**src/rtl/fifo_pkg.sv**
```systemverilog
// fifo_pkg: shared width helpers for the flushable synchronous FIFO
package fifo_pkg;
  function automatic int FIFO_PTR_W(input int depth);
    return (depth < 2) ? 1 : $clog2(depth);
  endfunction
  function automatic int FIFO_CNT_W(input int depth);
    return $clog2(depth + 1);
  endfunction
endpackage

```
**src/rtl/fifo_wrap_ptr.sv**
```systemverilog
// fifo_wrap_ptr: pointer that wraps from DEPTH-1 to 0 for any DEPTH, with synchronous clear
module fifo_wrap_ptr
  import fifo_pkg::*;
#(
  parameter int DEPTH = 8
) (
  input  logic                         clk,
  input  logic                         rst,
  input  logic                         inc,
  input  logic                         clr,
  output logic [FIFO_PTR_W(DEPTH)-1:0] ptr
);
  localparam int PW = FIFO_PTR_W(DEPTH);
  localparam logic [PW-1:0] LAST = PW'(DEPTH - 1);
  // clear wins over increment; explicit wrap keeps non-power-of-two depths legal
  always_ff @(posedge clk or negedge rst)
    if (!rst) ptr <= '0;
    else if (clr) ptr <= '0;
    else if (inc) ptr <= (ptr == LAST) ? '0 : ptr + 1'b1;
endmodule

```
**src/rtl/sync_fifo_flush.sv**
```systemverilog
// sync_fifo_flush: show-ahead synchronous FIFO with flush; FIFO_ERR_FLAGS_EN adds sticky ovf/udf
module sync_fifo_flush
  import fifo_pkg::*;
#(
  parameter int WIDTH     = 32,
  parameter int DEPTH     = 8,
  parameter int AFULL_TH  = DEPTH - 1,
  parameter int AEMPTY_TH = 1
) (
  input  logic                         clk,
  input  logic                         rst,
  input  logic                         push,
  input  logic                         pull,
  input  logic                         flush,
  input  logic [WIDTH-1:0]             data_in,
  output logic [WIDTH-1:0]             data_out,
  output logic                         empty,
  output logic                         full,
  output logic                         afull,
  output logic                         aempty,
  output logic [FIFO_CNT_W(DEPTH)-1:0] count
`ifdef FIFO_ERR_FLAGS_EN
  ,
  output logic                         ovf,
  output logic                         udf
`endif
);
  localparam int PW = FIFO_PTR_W(DEPTH);
  localparam int CW = FIFO_CNT_W(DEPTH);
  typedef logic [PW-1:0] ptr_t;
  typedef logic [CW-1:0] cnt_t;

  if (DEPTH < 2 || !(AEMPTY_TH < AFULL_TH && AFULL_TH <= DEPTH)) begin : g_bad_params
    $error("sync_fifo_flush: need DEPTH>=2 and AEMPTY_TH<AFULL_TH<=DEPTH");
  end

  logic [WIDTH-1:0] mem [DEPTH];
  ptr_t rd_ptr, wr_ptr;
  cnt_t count_nxt;
  logic rd_en, wr_en;

  // a full FIFO still takes a write when the head is popped in the same cycle
  always_comb begin
    rd_en = pull && !empty;
    wr_en = push && (!full || rd_en);
    count_nxt = flush ? '0 : count + cnt_t'(wr_en) - cnt_t'(rd_en);
  end

  fifo_wrap_ptr #(.DEPTH(DEPTH)) u_rd_ptr (
    .clk(clk), .rst(rst), .inc(rd_en), .clr(flush), .ptr(rd_ptr)
  );
  fifo_wrap_ptr #(.DEPTH(DEPTH)) u_wr_ptr (
    .clk(clk), .rst(rst), .inc(wr_en), .clr(flush), .ptr(wr_ptr)
  );

  // storage is never reset; a flushed write is dropped
  always_ff @(posedge clk)
    if (wr_en && !flush) mem[wr_ptr] <= data_in;

  assign data_out = mem[rd_ptr];

  // occupancy and status flags registered from the next-state count
  always_ff @(posedge clk or negedge rst)
    if (!rst) begin
      count  <= '0;
      empty  <= 1'b1;
      full   <= 1'b0;
      aempty <= 1'b1;
      afull  <= 1'(AFULL_TH == 0);
    end else begin
      count  <= count_nxt;
      empty  <= count_nxt == '0;
      full   <= count_nxt == cnt_t'(DEPTH);
      aempty <= count_nxt <= cnt_t'(AEMPTY_TH);
      afull  <= count_nxt >= cnt_t'(AFULL_TH);
    end

`ifdef FIFO_ERR_FLAGS_EN
  // sticky error flags: set on an ignored request, cleared by flush or reset
  always_ff @(posedge clk or negedge rst)
    if (!rst) begin
      ovf <= 1'b0;
      udf <= 1'b0;
    end else if (flush) begin
      ovf <= 1'b0;
      udf <= 1'b0;
    end else begin
      if (push && !wr_en) ovf <= 1'b1;
      if (pull && empty) udf <= 1'b1;
    end
`endif
endmodule
```
**config.mk**
```make
export PLATFORM = ihp-sg13g2
export DESIGN_NAME = sync_fifo_flush
export DESIGN_NICKNAME = d
export VERILOG_FILES = /design/src/rtl/fifo_pkg.sv /design/src/rtl/fifo_wrap_ptr.sv /design/src/rtl/sync_fifo_flush.sv
export SDC_FILE = /design/constraint.sdc
export NUM_CORES = 1
export LEC_CHECK = 0
export CORE_MARGIN = 20
export CORE_UTILIZATION = 40
export CTS_CLUSTER_DIAMETER = 60
export DETAILED_ROUTE_END_ITERATION = 10
export DONT_BUFFER_PORTS = 1
export GPL_ROUTABILITY_DRIVEN = 0
export HOLD_SLACK_MARGIN = 0.08
export PLACE_DENSITY_LB_ADDON = 0.15
export SETUP_SLACK_MARGIN = 0.3
export SKIP_LAST_GASP = 1
export SYNTH_ARGS = -nofsm -noshare
export SYNTH_HDL_FRONTEND = slang
export SYNTH_SLANG_ARGS = --single-unit
```
**constraint.sdc**
```tcl
create_clock -name clk -period 1.6 [get_ports clk]
set_input_delay 0.16 -clock clk [delete_from_list [all_inputs] [get_ports clk]]
set_output_delay 0.16 -clock clk [all_outputs]
set_load 0.02 [all_outputs]
```
**ihp-sg13g2_excerpts/config.mk**
```make
# From ihp-sg13g2/config.mk (excerpt)
# The design's config.mk overrides what is set with ?=.
export DONT_USE_CELLS += \
sg13g2_lgcp_1 \
sg13g2_sighold \
sg13g2_slgcp_1 \
sg13g2_dfrbp_2
export MIN_ROUTING_LAYER    ?= Metal2
export MAX_ROUTING_LAYER    ?= Metal5
```
**ihp-sg13g2_excerpts/tech.lef**
```lef
# From ihp-sg13g2/lef/sg13g2_tech.lef (excerpt)
LAYER Metal2
  TYPE ROUTING ;
  DIRECTION VERTICAL ;
  PITCH 0.48 ;
  WIDTH 0.20 ;
END Metal2
LAYER Metal3
  TYPE ROUTING ;
  DIRECTION HORIZONTAL ;
  PITCH 0.42 ;
  WIDTH 0.20 ;
END Metal3
LAYER Metal4
  TYPE ROUTING ;
  DIRECTION VERTICAL ;
  PITCH 0.48 ;
  WIDTH 0.20 ;
END Metal4
LAYER Metal5
  TYPE ROUTING ;
  DIRECTION HORIZONTAL ;
  PITCH 0.42 ;
  WIDTH 0.20 ;
END Metal5
# From ihp-sg13g2/lef/sg13g2_stdcell.lef (excerpt)
SITE CoreSite
  CLASS CORE ;
  SIZE 0.48 BY 3.78 ;
END CoreSite
```
**ihp-sg13g2_excerpts/setRC.tcl**
```tcl
# From ihp-sg13g2/setRC.tcl (excerpt)
# kohm/um and pF/um, for estimates until the routed wires are extracted.
set_layer_rc -layer Metal2 -resistance 2.53519E-03 -capacitance 1.69121E-04
set_layer_rc -layer Metal3 -resistance 1.54329E-03 -capacitance 1.82832E-04
set_layer_rc -layer Metal4 -resistance 6.31424E-04 -capacitance 1.66454E-04
set_layer_rc -layer Metal5 -resistance 6.84051E-04 -capacitance 8.57431E-05
set_wire_rc -signal -resistance 2.07259E-03 -capacitance 1.73072E-04
set_wire_rc -clock -resistance 2.48603E-03 -capacitance 1.44812E-04
```
**ihp-sg13g2_excerpts/cells.lib**
```liberty
/* Parts of the Liberty data used for synthesis and timing (excerpt, values as in the source).
   Cells: for some kinds of gate, the type with the most total area after synthesis of the first
   run. It also covers part of the worst setup path after layout of the first run. Some of that
   path's arcs have their delay table, with only the index points near the path's slews and loads.
   Where several tables fit an arc's edges, the slowest sets its delay; tables that set no delay on
   this path are left out. Other cells, attributes and tables are omitted. */
/* ihp-sg13g2/lib/sg13g2_stdcell_typ_1p20V_25C.lib */
library (sg13g2_stdcell_typ_1p20V_25C) {
  delay_model : table_lookup;
  capacitive_load_unit (1,pf);
  leakage_power_unit : "1pW";
  time_unit : "1ns";
  voltage_unit : "1V";
  nom_temperature : 25;
  nom_voltage : 1.2;
  operating_conditions (sg13g2_stdcell_typ_1p20V_25C) {
    process : 1;
    temperature : 25;
    voltage : 1.2;
  }
  lu_table_template (TIMING_DELAY_7x7ds1) {
    variable_1 : input_net_transition;
    variable_2 : total_output_net_capacitance;
  }
  cell (sg13g2_buf_1) {
    area : 7.2576;
    cell_leakage_power : 110.317;
    pin (X) {
      direction : "output";
      function : "A";
    }
    pin (A) {
      direction : "input";
      capacitance : 0.00226339;
    }
  }
  cell (sg13g2_buf_16) {
    area : 45.36;
    pin (X) {
      direction : "output";
      function : "A";
      timing () {
        related_pin : "A";
        timing_sense : positive_unate;
        timing_type : combinational;
        cell_rise (TIMING_DELAY_7x7ds1) {
          index_1 ("0.0186, 0.0966, 0.174, 0.3294");
          index_2 ("0.001, 0.3744");
          values ( \
            "0.0559696, 0.129942", \
            "0.09361, 0.168776", \
            "0.118026, 0.195208", \
            "0.153532, 0.234971" \
          );
        }
      }
    }
    pin (A) {
      direction : "input";
      capacitance : 0.0170499;
    }
  }
  cell (sg13g2_dfrbpq_1) {
    area : 48.9888;
    cell_leakage_power : 510.516;
    pin (Q) {
      direction : "output";
      function : "IQ";
    }
    pin (CLK) {
      direction : "input";
      capacitance : 0.00276968;
    }
    pin (D) {
      direction : "input";
      capacitance : 0.00141962;
    }
    pin (RESET_B) {
      direction : "input";
      capacitance : 0.00508666;
    }
    ff (IQ,IQN) {
      clear : "RESET_B'";
      clocked_on : "CLK";
      next_state : "D";
    }
  }
  cell (sg13g2_dfrbpq_2) {
    area : 50.8032;
    pin (Q) {
      direction : "output";
      function : "IQ";
      timing () {
        related_pin : "CLK";
        timing_sense : non_unate;
        timing_type : rising_edge;
        cell_rise (TIMING_DELAY_7x7ds1) {
          index_1 ("0.0186, 0.0966");
          index_2 ("0.001, 0.0468, 0.078");
          values ( \
            "0.167479, 0.239245, 0.282804", \
            "0.205028, 0.276785, 0.320311" \
          );
        }
      }
    }
    pin (CLK) {
      direction : "input";
      capacitance : 0.00277906;
    }
    pin (D) {
      direction : "input";
      capacitance : 0.00142328;
    }
    pin (RESET_B) {
      direction : "input";
      capacitance : 0.00513072;
    }
    ff (IQ,IQN) {
      clear : "RESET_B'";
      clocked_on : "CLK";
      next_state : "D";
    }
  }
  cell (sg13g2_mux2_1) {
    area : 18.144;
    cell_leakage_power : 246.339;
    pin (X) {
      direction : "output";
      function : "(!S*A0)+(S*A1)";
    }
    pin (A0) {
      direction : "input";
      capacitance : 0.00278055;
    }
    pin (A1) {
      direction : "input";
      capacitance : 0.00288461;
    }
    pin (S) {
      direction : "input";
      capacitance : 0.00505031;
    }
  }
  cell (sg13g2_mux2_2) {
    area : 19.9584;
    pin (X) {
      direction : "output";
      function : "(!S*A0)+(S*A1)";
      timing () {
        related_pin : "A0";
        timing_sense : positive_unate;
        timing_type : combinational;
        cell_fall (TIMING_DELAY_7x7ds1) {
          index_1 ("0.0186, 0.0966");
          index_2 ("0.001, 0.0468");
          values ( \
            "0.117344, 0.205617", \
            "0.150593, 0.239095" \
          );
        }
      }
    }
    pin (A0) {
      direction : "input";
      capacitance : 0.00277208;
    }
    pin (A1) {
      direction : "input";
      capacitance : 0.00287527;
    }
    pin (S) {
      direction : "input";
      capacitance : 0.00504218;
    }
  }
  cell (sg13g2_mux4_1) {
    area : 38.1024;
    pin (X) {
      direction : "output";
      function : "(A0*(!S0*!S1))+(A1*(S0*!S1))+(A2*(!S0*S1))+(A3*(S0*S1))";
      timing () {
        related_pin : "S0";
        timing_sense : negative_unate;
        timing_type : combinational;
        when : "(A2 * !A3 * S1)";
        cell_fall (TIMING_DELAY_7x7ds1) {
          index_1 ("0.0186, 0.0966");
          index_2 ("0.001, 0.0234");
          values ( \
            "0.194835, 0.275779", \
            "0.234428, 0.315231" \
          );
        }
      }
    }
    pin (A0) {
      direction : "input";
      capacitance : 0.0027824;
    }
    pin (A1) {
      direction : "input";
      capacitance : 0.00275974;
    }
    pin (A2) {
      direction : "input";
      capacitance : 0.00278105;
    }
    pin (A3) {
      direction : "input";
      capacitance : 0.00284281;
    }
    pin (S0) {
      direction : "input";
      capacitance : 0.00824878;
    }
    pin (S1) {
      direction : "input";
      capacitance : 0.00501805;
    }
  }
  cell (sg13g2_nor2_1) {
    area : 7.2576;
    cell_leakage_power : 82.9235;
    pin (Y) {
      direction : "output";
      function : "!(A+B)";
    }
    pin (A) {
      direction : "input";
      capacitance : 0.00304068;
    }
    pin (B) {
      direction : "input";
      capacitance : 0.00291906;
    }
  }
  cell (sg13g2_xnor2_1) {
    area : 14.5152;
    cell_leakage_power : 194.767;
    pin (Y) {
      direction : "output";
      function : "!(A^B)";
    }
    pin (A) {
      direction : "input";
      capacitance : 0.00562179;
    }
    pin (B) {
      direction : "input";
      capacitance : 0.00508831;
    }
  }
}
```
==> Yosys cells after proc, flatten, opt, wreduce, memory -nomap -nowiden <==
Memories as Yosys holds them, arrays and structs flattened.
Cells that the tools add are included.
{ "op_classes": {"magnitude_cmp": 2, "mux": 9, "reduce_logical": 10, "eq_ne": 3, "n_addsub": 4} }
{ "op_table": {"columns": ["operator", "count"], "rows": [
  ["3-bit two-way mux", 6],
  ["3-bit by 1-bit adder with 3-bit output, second input constant", 2],
  ["3-bit equality test, second input constant", 2],
  ["4-bit by 1-bit adder with 4-bit output", 1],
  ["4-bit equality test, second input constant", 1],
  ["4-bit by 3-bit >= comparator with 1-bit output, second input constant", 1],
  ["4-bit by 1-bit <= comparator with 1-bit output, second input constant", 1],
  ["4-bit logical NOT", 1],
  ["4-bit two-way mux", 1],
  ["2-bit nonzero test", 2],
  ["4-bit by 1-bit subtractor with 4-bit output", 1],
  ["1-bit logical AND", 3],
  ["1-bit logical NOT", 3],
  ["1-bit two-way mux", 2],
  ["1-bit logical OR", 1]
]} }
{ "totals": {"memories": 1, "elab_cells": 36, "input_bits": 37, "ramBits": 256, "out_inout_bits": 40, "ff_bits": 14} }
{ "memory_table": {"columns": ["name", "depth", "width", "read_ports", "rd_ports_with_merged_regs", "wr", "line_no", "rtl"], "rows": [
  ["mem", 8, 32, 1, 0, 1, "sync_fifo_flush.sv:37", "logic [WIDTH-1:0] mem [DEPTH];"]
]} }

==> Logic depth before layout (Yosys ltp) <==
Gate-level depths: netlist of the first run.
{ "logic_depth": {"ltp_word": 8, "mapped_depth": 8, "depth_no_buf": 5} }

==> Cells and area by module <==
A second synthesis of the first run with hierarchy kept.
{ "hier_totals": {"cells_unflattened": 780, "hier_area_um2": 22750.7} }
{ "modules_own_cells": {"columns": ["mod", "area_each_um2", "seq_area_each_um2", "instances", "cells_each"], "rows": [
  ["sync_fifo_flush", 22293.5, 12933.0, 1, 758],
  ["fifo_wrap_ptr", 228.6, 147.0, 2, 11]
]} }

==> Worst setup path after synthesis of the first run <==
OpenSTA, ideal clock, no wires.
{ "synth_timing": {"path_type": "register -> register", "from": "reg empty", "to": "mem mem[0][10]", "setup_time_ps": 122, "path_buffers": 2, "slack_ps": 379, "t_arrival_ps": 1099, "required_ps": 1478, "synth_period_minus_slack_ps": 1221, "path_stages_with_launch": 8, "path_cell_list": "dfrbpq_1 > nand2_2 > a21oi_2 > nand2b_2 > buf_4 > nor4_2 > buf_8 > mux2_1"} }
{ "synth_between": {"elab_chain_cells": 7} }
{ "synth_rtl": {"columns": ["item", "line_no", "rtl"], "rows": [
  ["from (decl)", "sync_fifo_flush.sv:17", "output logic empty,"],
  ["from (signal assigned)", "sync_fifo_flush.sv:66", "empty <= 1'b1;"],
  ["from (signal assigned)", "sync_fifo_flush.sv:72", "empty <= count_nxt == '0;"],
  ["1-bit logical NOT", "sync_fifo_flush.sv:44", "rd_en = pull && !empty;"],
  ["1-bit logical AND", "sync_fifo_flush.sv:44", null],
  ["1-bit logical OR", "sync_fifo_flush.sv:45", "wr_en = push && (!full || rd_en);"],
  ["1-bit logical AND", "sync_fifo_flush.sv:45", null],
  ["1-bit logical AND", "sync_fifo_flush.sv:58", "if (wr_en && !flush) mem[wr_ptr] <= data_in;"],
  ["1-bit two-way mux", "sync_fifo_flush.sv:58", null],
  ["1-bit two-way mux (not written as such)", "sync_fifo_flush.sv:58", null],
  ["to (decl)", "sync_fifo_flush.sv:37", null]
]} }
Every way passes these cells.

==> Worst setup path in the final report of the first run <==
{ "layout_timing": {"from": "reg u_rd_ptr.ptr[2]", "to": "out data_out[17]"} }
{ "layout_between": {"elab_chain_cells": 1} }
{ "layout_rtl": {"columns": ["item", "line_no", "rtl"], "rows": [
  ["from (decl)", "fifo_wrap_ptr.sv:11", "output logic [FIFO_PTR_W(DEPTH)-1:0] ptr"],
  ["from (signal assigned)", "fifo_wrap_ptr.sv:19", "else if (inc) ptr <= (ptr == LAST) ? '0 : ptr + 1'b1;"],
  ["memory read 8 x 32 bit", null, null],
  ["to (decl)", "sync_fifo_flush.sv:16", "output logic [WIDTH-1:0] data_out,"]
]} }
Every way passes these cells.

==> Use of the excerpt's cells after synthesis of the first run <==
{ "synth_cell_usage": {"columns": ["lib_cell", "count", "total_area_um2"], "rows": [
  ["dfrbpq_1", 270, 13227.0],
  ["mux2_1", 291, 5279.9],
  ["mux4_1", 64, 2438.6],
  ["buf_1", 51, 370.1],
  ["nor2_1", 12, 87.1],
  ["xnor2_1", 4, 58.1],
  ["types not in the excerpt (24)", 88, 1019.6],
  ["all cells", 780, 22480.3]
]} }

==> Cell delays on the worst setup path of the routed design of the first run <==
Extracted parasitics: loads include the wires, and delays are computed at the effective capacitance, not at the whole load.
{ "layout_path_start": {"path_type": "register -> output", "launch_clock_arrival_ns": 0.3076} }
{ "layout_arcs": {"columns": ["lib_cell", "arc", "edges", "input_wire_delay_ns", "in_slew_ns", "output_load_pF", "arc_delay_ns"], "rows": [
  ["dfrbpq_2", "CLK to Q", "rise to rise", 0.0000, 0.0256, 0.0531, 0.2508],
  ["buf_16", "A to X", "rise to rise", 0.0007, 0.1147, 0.1250, 0.1233],
  ["buf_16", "A to X", "rise to rise", 0.0030, 0.0470, 0.0974, 0.0877],
  ["mux4_1", "S0 to X", "rise to fall", 0.0003, 0.0376, 0.0158, 0.2577],
  ["mux2_2", "A0 to X", "fall to fall", 0.0004, 0.0784, 0.0232, 0.1856]
]} }
{ "layout_capture": {"t_arrival_ns": 1.2173, "required_ns": 1.4400, "slack_ns": 0.2227} }

==> impl_metrics.py, run 1 <==
metrics = {
    "sta": {
        "setup_viol": 0,
        "fmax_mhz": 726,
        "worst_hold_slack_ns": 0.128,
        "drv_fanout": 0,
        "relSlewSlack_pct": 88.7,
        "fin_worst_skew_ns": 0.0113,
        "finalCriticalPeriod_ns": 1.38,
        "finalHoldViolations": 0,
        "report.final.slew_viol_count": 0,
        "min_period_over_period_pct": 86.1,
        "setup_tns_ns": 0,
        "rsz0062_at_grt": "yes",
        "worst_slew_pin_slew_ns": 0.284,
    },
    "placement": {
        "io_buffers": 0,
        "dp_hpwl_mm": 26.6,
    },
    "detailed_routing": {
        "drc": 0,
        "ant_nets": 0,
        "avgRoutedWirePerCell_um": 32.1,
        "firstDrtPassIters": 4,
        "viasPerCell": 5.73,
        "vias": 6602,
        "wl_mm": 37.0,
        "dr.first_iter.drc_count": 222,
    },
    "flow_run": {
        "drv_cap": 0,
    },
    "final_layout": {
        "drive_gt1_share_pct": 15.8,
        "antennaDiodeCount": 0,
        "area_growth_pct": 24.4,
        "fillCellCount": 2888,
        "final_nets": 1174,
    },
    "worst_setup_path": {
        "worstSetupEndpoint": "data_out[17]",
        "crit_start": "u_rd_ptr.ptr[2]",
        "crit_path_end_kind": "primary output",
        "crit_fanout": 8,
        "timing.rr.end": "mem[2][19]",
        "crit_type": "register to primary output",
        "crit-reg2reg-launch": "empty",
        "cp-start-kind": "register",
        "worst_ep_required_time_ns": 1.44,
        "arrival_ns": 1.22,
        "reg2regPathDepth": 9,
        "r2r_slack_ns": 0.28,
    },
    "global_route": {
        "grt_use_total_pct": 6.38,
        "grt_pass1_vias": 7601,
        "grt_pass1_wl_mm": 56.7,
        "antenna_found_initial": 0,
        "grt_start_max_net_pins": 15,
        "globalRoute.totalOverflow": 0,
    },
    "power_and_ir_drop": {
        "p_leak_uw": 1.95,
        "pwr-share-comb_pct": 12.5,
        "p_int_uw": 16300,
        "power_density_mw_per_mm2": 708,
        "pwr-share-clk_pct": 31.8,
        "seqPwrFrac_pct": 55.7,
        "peakVddDrop_uv": 8780,
        "swShare_pct": 17.6,
        "switching_power_uw": 3480,
    },
    "floorplan": {
        "start_util_pct": 40.5,
        "rows": 62,
        "core_area_mm2": 0.0555,
        "die_area_mm2": 0.0768,
        "die_w_um": 277,
        "die_h_um": 277,
        "num_io_pins": 77,
        "nWellTaps": 0,
    },
    "yosys": {
        "netlist-cell-type-count": 30,
        "synthFlopType": "dfrbpq_1",
        "synth_cells": 780,
        "yosys.area.top_type": "dfrbpq_1",
        "synth_area_mm2": 0.0225,
        "syn-mean-instance-area_um2": 28.8,
        "yosysSeqAreaShare_pct": 58.8,
        "ys_warn_count": 1,
        "synth.area.top_cells": "dfrbpq_1 59%, mux2_1 23%, mux4_1 11%, buf_1 1.6%, buf_2 1.0%",
        "yosysTopAreaCellShare_pct": 58.8,
        "synth_common_cells": "291 x mux2_1, 270 x dfrbpq_1, 64 x mux4_1",
        "synth.most_common_cell": "mux2_1",
        "ys_ff_latch": 270,
    },
    "status": {
        "status": "complete, no violations",
    },
    "cts": {
        "clock_sinks": 270,
        "cts-root-buf": "buf_8",
        "htree_num_levels": 3,
        "clk_latency_ns": 0.31,
        "cts_tree": "done",
        "path_clk_slew_ns": 0.03,
        "cts_buffer_depth": 3,
        "cts_buffers": 46,
    },
    "hold_path": {
        "worstHoldPathType": "input pin to register",
    },
}
-- layer usage --
| layer | wire, um | track usage, % | vias to the layer above |
|---|---|---|---|
| Metal1 | - | - | 3612 |
| Metal4 | 178 | 0 | 0 |
| Metal5 | 0 | 0 | - |
| Metal3 | 18100 | 11.3 | 16 |
| Metal2 | 18700 | 14.5 | 2974 |
-- final cells by class --
class                   count  area [um2]  area share, %
flip-flops and latches    270       13200           47.3
multi-input cells         416        8440           30.2
repair buffers            143        2250           8.03
clock buffers              52        2100           7.50
tie cells                 256        1860           6.64
clock inverters            12        74.4          0.266
inverters                   4        21.8         0.0778
-- power groups by stage --
stage               combinational [uW]  sequential (uW)  clock, uW
global placement                  2230            11100          0
global route                      2700            11100       6620
floorplan                         1950            11000          0
CTS                               2520            11100       6370
detailed placement                2250            11100          0
finish                            2470            11000       6300
-- what timing repair did --
item,CTS,global route
setup buffers,21,3
pin swaps,5,2
hold buffers,36,0
endpoints found under the setup margin,210,253
resized for setup,123,9
hold endpoints to repair,283,0
-- worst min path at each step --
| stage | startpoint | cells past startpoint | slack [ns] | end |
|---|---|---|---|---|
| 2_1_floorplan | rst | 0 | 0.26 | aempty |
| 3_3_place_gp | flush | 1 | 0.23 | count[2] |
| 3_5_place_dp | flush | 1 | 0.23 | count[1] |
| 4_1_cts | flush | 3 | 0.12 | mem[2][30] |
| 5_1_grt | flush | 3 | 0.12 | mem[2][30] |
| 6_report | flush | 3 | 0.13 | mem[2][30] |
-- flip-flops by register name, summed over array words and instances, names as in the netlist --
signal and count:
aempty 1, afull 1, count 4, empty 1, full 1, mem 256
u_rd_ptr.ptr 3, u_wr_ptr.ptr 3
-- critical path, cell delays in order (launching register included) --
cell and delay (ns):
dfrbpq_2 0.25, buf_16 0.12, buf_16 0.09, mux4_1 0.26, mux2_2 0.19
-- cells by family (layout without fill, tap and decap cells) --
group / after synthesis / after routing / synth area share (%)
compound gates: 13 / 13 / 0.621
xor+xnor: 8 / 8 / 0.517
buf+inv: 93 / 211 / 3.93
flops: 270 / 270 / 58.8
mux: 355 / 355 / 34.3
other cells: 1 / 256 / 0.0323
simple gates: 40 / 40 / 1.73
-- stage by stage --
step,instance area (um2),cells,total power [uW],worst slack (ns),util (%)
4_1_cts,27900,1146,19900,0.179,50.2
3_5_place_dp,24300,1025,13400,0.157,43.8
2_1_floorplan,24300,1035,12900,0.379,-
6_report,28000,1153,19800,0.223,50.4
5_1_grt,28000,1153,20500,0.132,50.4
3_3_place_gp,24300,1025,13400,0.223,43.8
-- placed cells by master (no fill, tap or decap), types with 4 or more instances in the layout --
cell type,Yosys,routed
a21oi_1,4,4
and2_1,5,4
buf_1,51,28
buf_16,0,46
buf_2,26,24
buf_4,3,21
buf_8,9,40
dfrbpq_1,270,267
dlygate4sd3_1,0,36
inv_1,4,11
inv_2,0,5
mux2_1,291,259
mux2_2,0,32
mux4_1,64,64
nand3_1,5,5
nor2_1,12,11
tiehi,1,256
xnor2_1,4,4
xor2_1,4,4
(Power assumes the default switching activity.)
==> run 2, diff against run 1 <==
--- a/config.mk
+++ b/config.mk
@@ -17,4 +17,5 @@
 export SKIP_LAST_GASP = 1
 export SYNTH_ARGS = -nofsm -noshare
 export SYNTH_HDL_FRONTEND = slang
+export SYNTH_HIERARCHICAL = 1
 export SYNTH_SLANG_ARGS = --single-unit
==> impl_metrics.py, run 2 <==
metrics = {
    "placement": {
        "dp_hpwl_mm": 26.9,
        "pre_cts_ws_ns": 0.138,
        "dpl.cell_count": 1034,
        "io_buffers": 0,
    },
    "sta": {
        "relSlewSlack_pct": 90.5,
        "finalHoldViolations": 0,
        "setup_tns_ns": 0,
        "finalCriticalPeriod_ns": 1.38,
        "rsz0062_at_grt": "yes",
        "drv_fanout": 0,
        "report.final.slew_viol_count": 0,
        "setup_viol": 0,
        "min_period_over_period_pct": 86.0,
        "fin_worst_skew_ns": 0.0135,
        "fmax_mhz": 726,
        "worst_slew_pin_slew_ns": 0.239,
        "setup_ws_ns": 0.224,
    },
    "cts": {
        "clk_latency_ns": 0.31,
        "htree_num_levels": 3,
        "cts_buffers": 47,
        "cts-root-buf": "buf_8",
        "clock_sinks": 270,
        "cts_buffer_depth": 3,
        "cts_tree": "done",
        "path_clk_slew_ns": 0.03,
    },
    "power_and_ir_drop": {
        "p_leak_uw": 1.89,
        "peakVddDrop_uv": 6900,
        "power_density_mw_per_mm2": 686,
    },
    "yosys": {
        "synth.area.top_cells": "dfrbpq_1 58%, mux2_1 23%, mux4_1 11%, buf_8 2.3%, buf_1 1.5%",
        "yosysTopAreaCellShare_pct": 58.1,
        "ys_warn_count": 5,
        "synth.most_common_cell": "mux2_1",
        "yosysSeqAreaShare_pct": 58.1,
        "yosys.area.top_type": "dfrbpq_1",
        "synth_cells": 780,
        "synthFlopType": "dfrbpq_1",
        "synth_area_mm2": 0.0228,
        "syn-mean-instance-area_um2": 29.2,
        "netlist-cell-type-count": 28,
        "ys_ff_latch": 270,
        "synth_common_cells": "290 x mux2_1, 270 x dfrbpq_1, 64 x mux4_1",
    },
    "flow_run": {
        "drv_cap": 0,
    },
    "floorplan": {
        "core_area_mm2": 0.0558,
        "num_io_pins": 77,
        "nWellTaps": 0,
        "die_area_mm2": 0.0776,
        "die_h_um": 278,
        "start_util_pct": 40.8,
        "die_w_um": 278,
        "rows": 62,
    },
    "final_layout": {
        "area_growth_pct": 31.6,
        "fillCellCount": 2786,
        "drive_gt1_share_pct": 18.5,
        "layout_common_cells": "266 x dfrbpq_1, 257 x mux2_1, 256 x tiehi",
        "regMostFlops": "mem",
        "fin_cells": 1212,
        "largest_reg_flops": 256,
        "final_nets": 1233,
        "utilization_pct": 53.7,
        "reg_top3": "mem: 256 flops, count: 4 flops",
        "antennaDiodeCount": 0,
        "layout_commonest_cell": "dfrbpq_1",
    },
    "detailed_routing": {
        "drc": 0,
        "ant_nets": 0,
        "avgRoutedWirePerCell_um": 31.8,
        "wl_mm": 38.6,
        "dr.first_iter.drc_count": 196,
        "vias": 6812,
        "viasPerCell": 5.62,
        "firstDrtPassIters": 4,
    },
    "hold_path": {
        "worstHoldPathType": "input pin to register",
    },
    "worst_setup_path": {
        "crit_type": "register to primary output",
        "worst_ep_required_time_ns": 1.44,
        "arrival_ns": 1.22,
        "cp-start-kind": "register",
        "crit_fanout": 6,
        "crit_path_end_kind": "primary output",
    },
    "global_route": {
        "grt_start_max_net_pins": 15,
        "antenna_found_initial": 0,
        "grt_pass1_wl_mm": 57.6,
        "grt_pass1_vias": 7697,
        "grt_use_total_pct": 6.49,
        "globalRoute.totalOverflow": 0,
    },
    "status": {
        "status": "complete, no violations",
    },
}
==> run 2: cell count changes after synthesis, moves of 3 or more <==
cell     delta
and2_1      -3
nand2_1     +4
buf_8      +13
buf_16      +3
inv_1       +3
nor3_2      +3
nand2_2     +6
a21o_1      -3
buf_2      -18
buf_1       -5
==> run 2: cell type report <==
class,count,area (um2),area share (%)
Inverter,8,50.8,0.170
Multi-Input combinational cell,421,8460,28.3
Clock buffer,55,2170,7.24
Tie cell,256,1860,6.21
Sequential cell,270,13200,44.2
Clock inverter,10,65.3,0.218
Timing Repair Buffer,192,4100,13.7
==> run 2: logic make-up (layout without fill, tap and decap cells) <==
family | Yosys count | in the layout | synth area share (%)
flip-flops | 270 | 270 | 58.1
AND/OR/NAND/NOR | 47 | 47 | 1.95
buffers and inverters | 88 | 265 | 4.94
other | 1 | 256 | 0.0319
XOR/XNOR | 10 | 10 | 0.638
multiplexers | 354 | 354 | 33.8
AO/OA/AOI/OAI | 10 | 10 | 0.454
==> run 2: stage by stage <==
step / total power, uW / hold WS, ns / instance area (um2)
floorplan: 13300 / 0.216 / 24600
detailed placement: 13800 / 0.231 / 24400
CTS: 20600 / 0.0850 / 28400
global route: 21200 / 0.113 / 29900
global placement: 13800 / 0.228 / 24400
finish: 20500 / 0.152 / 29900
==> run 2: final timing paths <==
check                           startpoint  slack (ns)  cells after the start               to
max reg2reg                          empty        0.23                     13           aempty
min                                   push        0.15                      4           aempty
max in group asynchronous              rst        0.73                      3  u_wr_ptr/ptr[1]
min in group asynchronous              rst        0.56                      2         count[2]
min reg2reg                     mem[4][22]        0.31                      1       mem[4][22]
max                        u_rd_ptr/ptr[2]        0.22                      5      data_out[6]
==> run 2: worst max-delay path, stage by stage (launching register included) <==
cell      delay (ns)
dfrbpq_2        0.23
buf_8           0.09
buf_16          0.08
buf_16          0.08
mux4_1          0.24
mux2_2          0.19
==> run 2: timing repair <==
| action | 4_1_cts | 5_1_grt |
|---|---|---|
| endpoints found under the hold margin | 283 | 1 |
| resized for setup | 125 | 112 |
| pin swaps | 9 | 7 |
| setup buffers | 44 | 29 |
| endpoints found under the setup margin | 262 | 278 |
| hold buffers | 35 | 1 |
==> run 2: layer usage <==
metal	vias up	wire length [um]	track usage [%]
Metal4	0	93	0.0724
Metal1	3729	-	-
Metal5	-	0	0
Metal2	3063	20800	15.4
Metal3	20	17700	11.0
==> run 2: where the power goes <==
group          switching, uW  internal (uW)
Sequential               460          10900
Clock                   2140           4330
Combinational           1050           1640
Total                   3650          16900
==> run 3, diff against run 2 <==
--- a/config.mk
+++ b/config.mk
@@ -5,6 +5,8 @@
 export SDC_FILE = /design/constraint.sdc
 export NUM_CORES = 1
 export LEC_CHECK = 0
+export CELL_PAD_IN_SITES_DETAIL_PLACEMENT = 1
+export CELL_PAD_IN_SITES_GLOBAL_PLACEMENT = 2
 export CORE_MARGIN = 20
 export CORE_UTILIZATION = 40
 export CTS_CLUSTER_DIAMETER = 60
==> impl_metrics.py, run 3 (synthesized netlist as in run 2, its figures left out) <==
metrics = {
    "global_route": {
        "globalRoute.totalOverflow": 0,
        "grt_pass1_vias": 7892,
        "grt_use_total_pct": 6.63,
        "grt_pass1_wl_mm": 59.1,
        "antenna_found_initial": 0,
        "grt_start_max_net_pins": 15,
    },
    "flow_run": {
        "drv_cap": 0,
    },
    "worst_setup_path": {
        "cp_common_cell": "buf_8",
        "slowest_stage": "dfrbpq_2",
        "cp-start-kind": "register",
        "arrival_ns": 1.25,
        "crit_type": "register to primary output",
        "critPathTopFamily": "multiplexers",
        "crit_path_cell_trace": "buf_8, buf_8, mux4_1, mux2_2",
        "crit_fanout": 7,
        "worstPathBufferInverterCount": 2,
        "worst_ep_required_time_ns": 1.44,
        "cpPeakStageDelay_ns": 0.27,
        "crit_path_end_kind": "primary output",
    },
    "floorplan": {
        "num_io_pins": 77,
        "start_util_pct": 40.8,
        "core_area_mm2": 0.0558,
        "die_area_mm2": 0.0776,
        "die_h_um": 278,
        "rows": 62,
        "nWellTaps": 0,
        "die_w_um": 278,
    },
    "cts": {
        "path_clk_slew_ns": 0.03,
        "cts_buffer_depth": 3,
        "htree_num_levels": 3,
        "cts-root-buf": "buf_8",
        "cts_buffers": 50,
        "cts_tree": "done",
        "clock_sinks": 270,
        "clk_latency_ns": 0.32,
    },
    "sta": {
        "finalHoldViolations": 0,
        "finalCriticalPeriod_ns": 1.41,
        "report.final.slew_viol_count": 0,
        "setup_viol": 0,
        "min_period_over_period_pct": 87.9,
        "relSlewSlack_pct": 89.3,
        "drv_fanout": 0,
        "setup_tns_ns": 0,
        "fmax_mhz": 711,
        "rsz0062_at_grt": "yes",
        "worst_hold_slack_ns": 0.103,
        "worst_slew_pin_slew_ns": 0.269,
        "fin_worst_skew_ns": 0.00681,
    },
    "final_layout": {
        "largest_reg_flops": 256,
        "fillCellCount": 3115,
        "drive_gt1_share_pct": 17.3,
        "multi_input_comb_area_mm2": 0.00845,
        "final_nets": 1226,
        "antennaDiodeCount": 0,
        "fin_cells": 1216,
        "seq_area_mm2": 0.0132,
        "area_growth_pct": 30.4,
        "regMostFlops": "mem",
        "reg_top3": "mem: 256 flops, count: 4 flops",
        "layout_commonest_cell": "dfrbpq_1",
        "layout_common_cells": "267 x dfrbpq_1, 258 x mux2_1, 256 x tiehi",
    },
    "power_and_ir_drop": {
        "switching_power_uw": 3830,
        "peakVddDrop_uv": 6300,
        "power_density_mw_per_mm2": 726,
        "p_leak_uw": 1.82,
        "pwr-share-comb_pct": 12.0,
        "swShare_pct": 17.8,
        "pwr-share-clk_pct": 35.1,
        "p_int_uw": 17700,
        "seqPwrFrac_pct": 52.8,
    },
    "placement": {
        "dpl.cell_count": 1033,
        "dp_hpwl_mm": 27.3,
        "io_buffers": 0,
    },
    "detailed_routing": {
        "wl_mm": 39.5,
        "avgRoutedWirePerCell_um": 32.5,
        "drc": 0,
        "vias": 6833,
        "ant_nets": 0,
        "dr.first_iter.drc_count": 186,
        "viasPerCell": 5.62,
        "firstDrtPassIters": 4,
    },
    "hold_path": {
        "worstHoldPathType": "input pin to register",
    },
    "status": {
        "status": "complete, no violations",
    },
}
run 3: worst paths after layout:
check | startpoint | end | slack [ns] | depth (start not counted)
setup reg to reg | empty | u_wr_ptr/ptr[2] | 0.23 | 15
setup / recovery | u_rd_ptr/ptr[2] | data_out[1] | 0.19 | 4
max in group asynchronous | rst | aempty | 0.99 | 2
min in group asynchronous | rst | u_rd_ptr/ptr[1] | 0.53 | 2
hold / removal | flush | count[3] | 0.10 | 3
hold reg to reg | mem[3][9] | mem[3][9] | 0.31 | 1
run 3: layout make-up:
type | instances | share of cell area, %
Clock buffer | 67 | 8.85
Clock inverter | 12 | 0.288
Inverter | 8 | 0.171
Multi-Input combinational cell | 421 | 28.5
Sequential cell | 270 | 44.6
Tie cell | 256 | 6.26
Timing Repair Buffer | 182 | 11.3
run 3: stage by stage:
step                area [um2]  setup WS [ns]  util (%)  total power [uW]
finish                   29700          0.193      53.2             21500
floorplan                24600          0.405         -             13300
global placement         24400          0.135      43.7             13800
detailed placement       24400          0.124      43.7             13800
global route             29700         0.0893      53.2             22200
CTS                      28500          0.111      51.0             21700
run 3: power by group through the flow:
stage | registers (uW) | clock network, uW | logic (uW)
floorplan | 11300 | 0 | 2010
global placement | 11500 | 0 | 2300
detailed placement | 11500 | 0 | 2330
CTS | 11400 | 7660 | 2590
global route | 11500 | 7900 | 2840
finish | 11400 | 7570 | 2590
run 3: layer usage:
metal / vias to the layer above / track usage [%] / routed length, um
Metal5: - / 0 / 0
Metal4: 0 / 0 / 41
Metal3: 12 / 11.3 / 17900
Metal2: 3091 / 15.7 / 21600
Metal1: 3730 / - / -
run 3: repair_timing:
action                                 4_1_cts  5_1_grt
setup buffers                               27       37
hold buffers                                36        0
setup endpoints to repair                  232      248
resized for setup                           92       94
endpoints found under the hold margin      283        0
gates cloned                                 0        0
pin swaps                                    8        6
run 3: worst register-to-register path, stage delays in order (launching register included):
cell and delay [ns]:
dfrbpq_2 0.18, nand2_2 0.07, inv_4 0.03, o21ai_1 0.09, buf_1 0.09, buf_1 0.07, buf_1 0.07, buf_1 0.07
buf_1 0.06, buf_1 0.06, buf_1 0.06, buf_1 0.07, inv_2 0.04, nand3_1 0.11, xor2_1 0.12, nor2_1 0.06
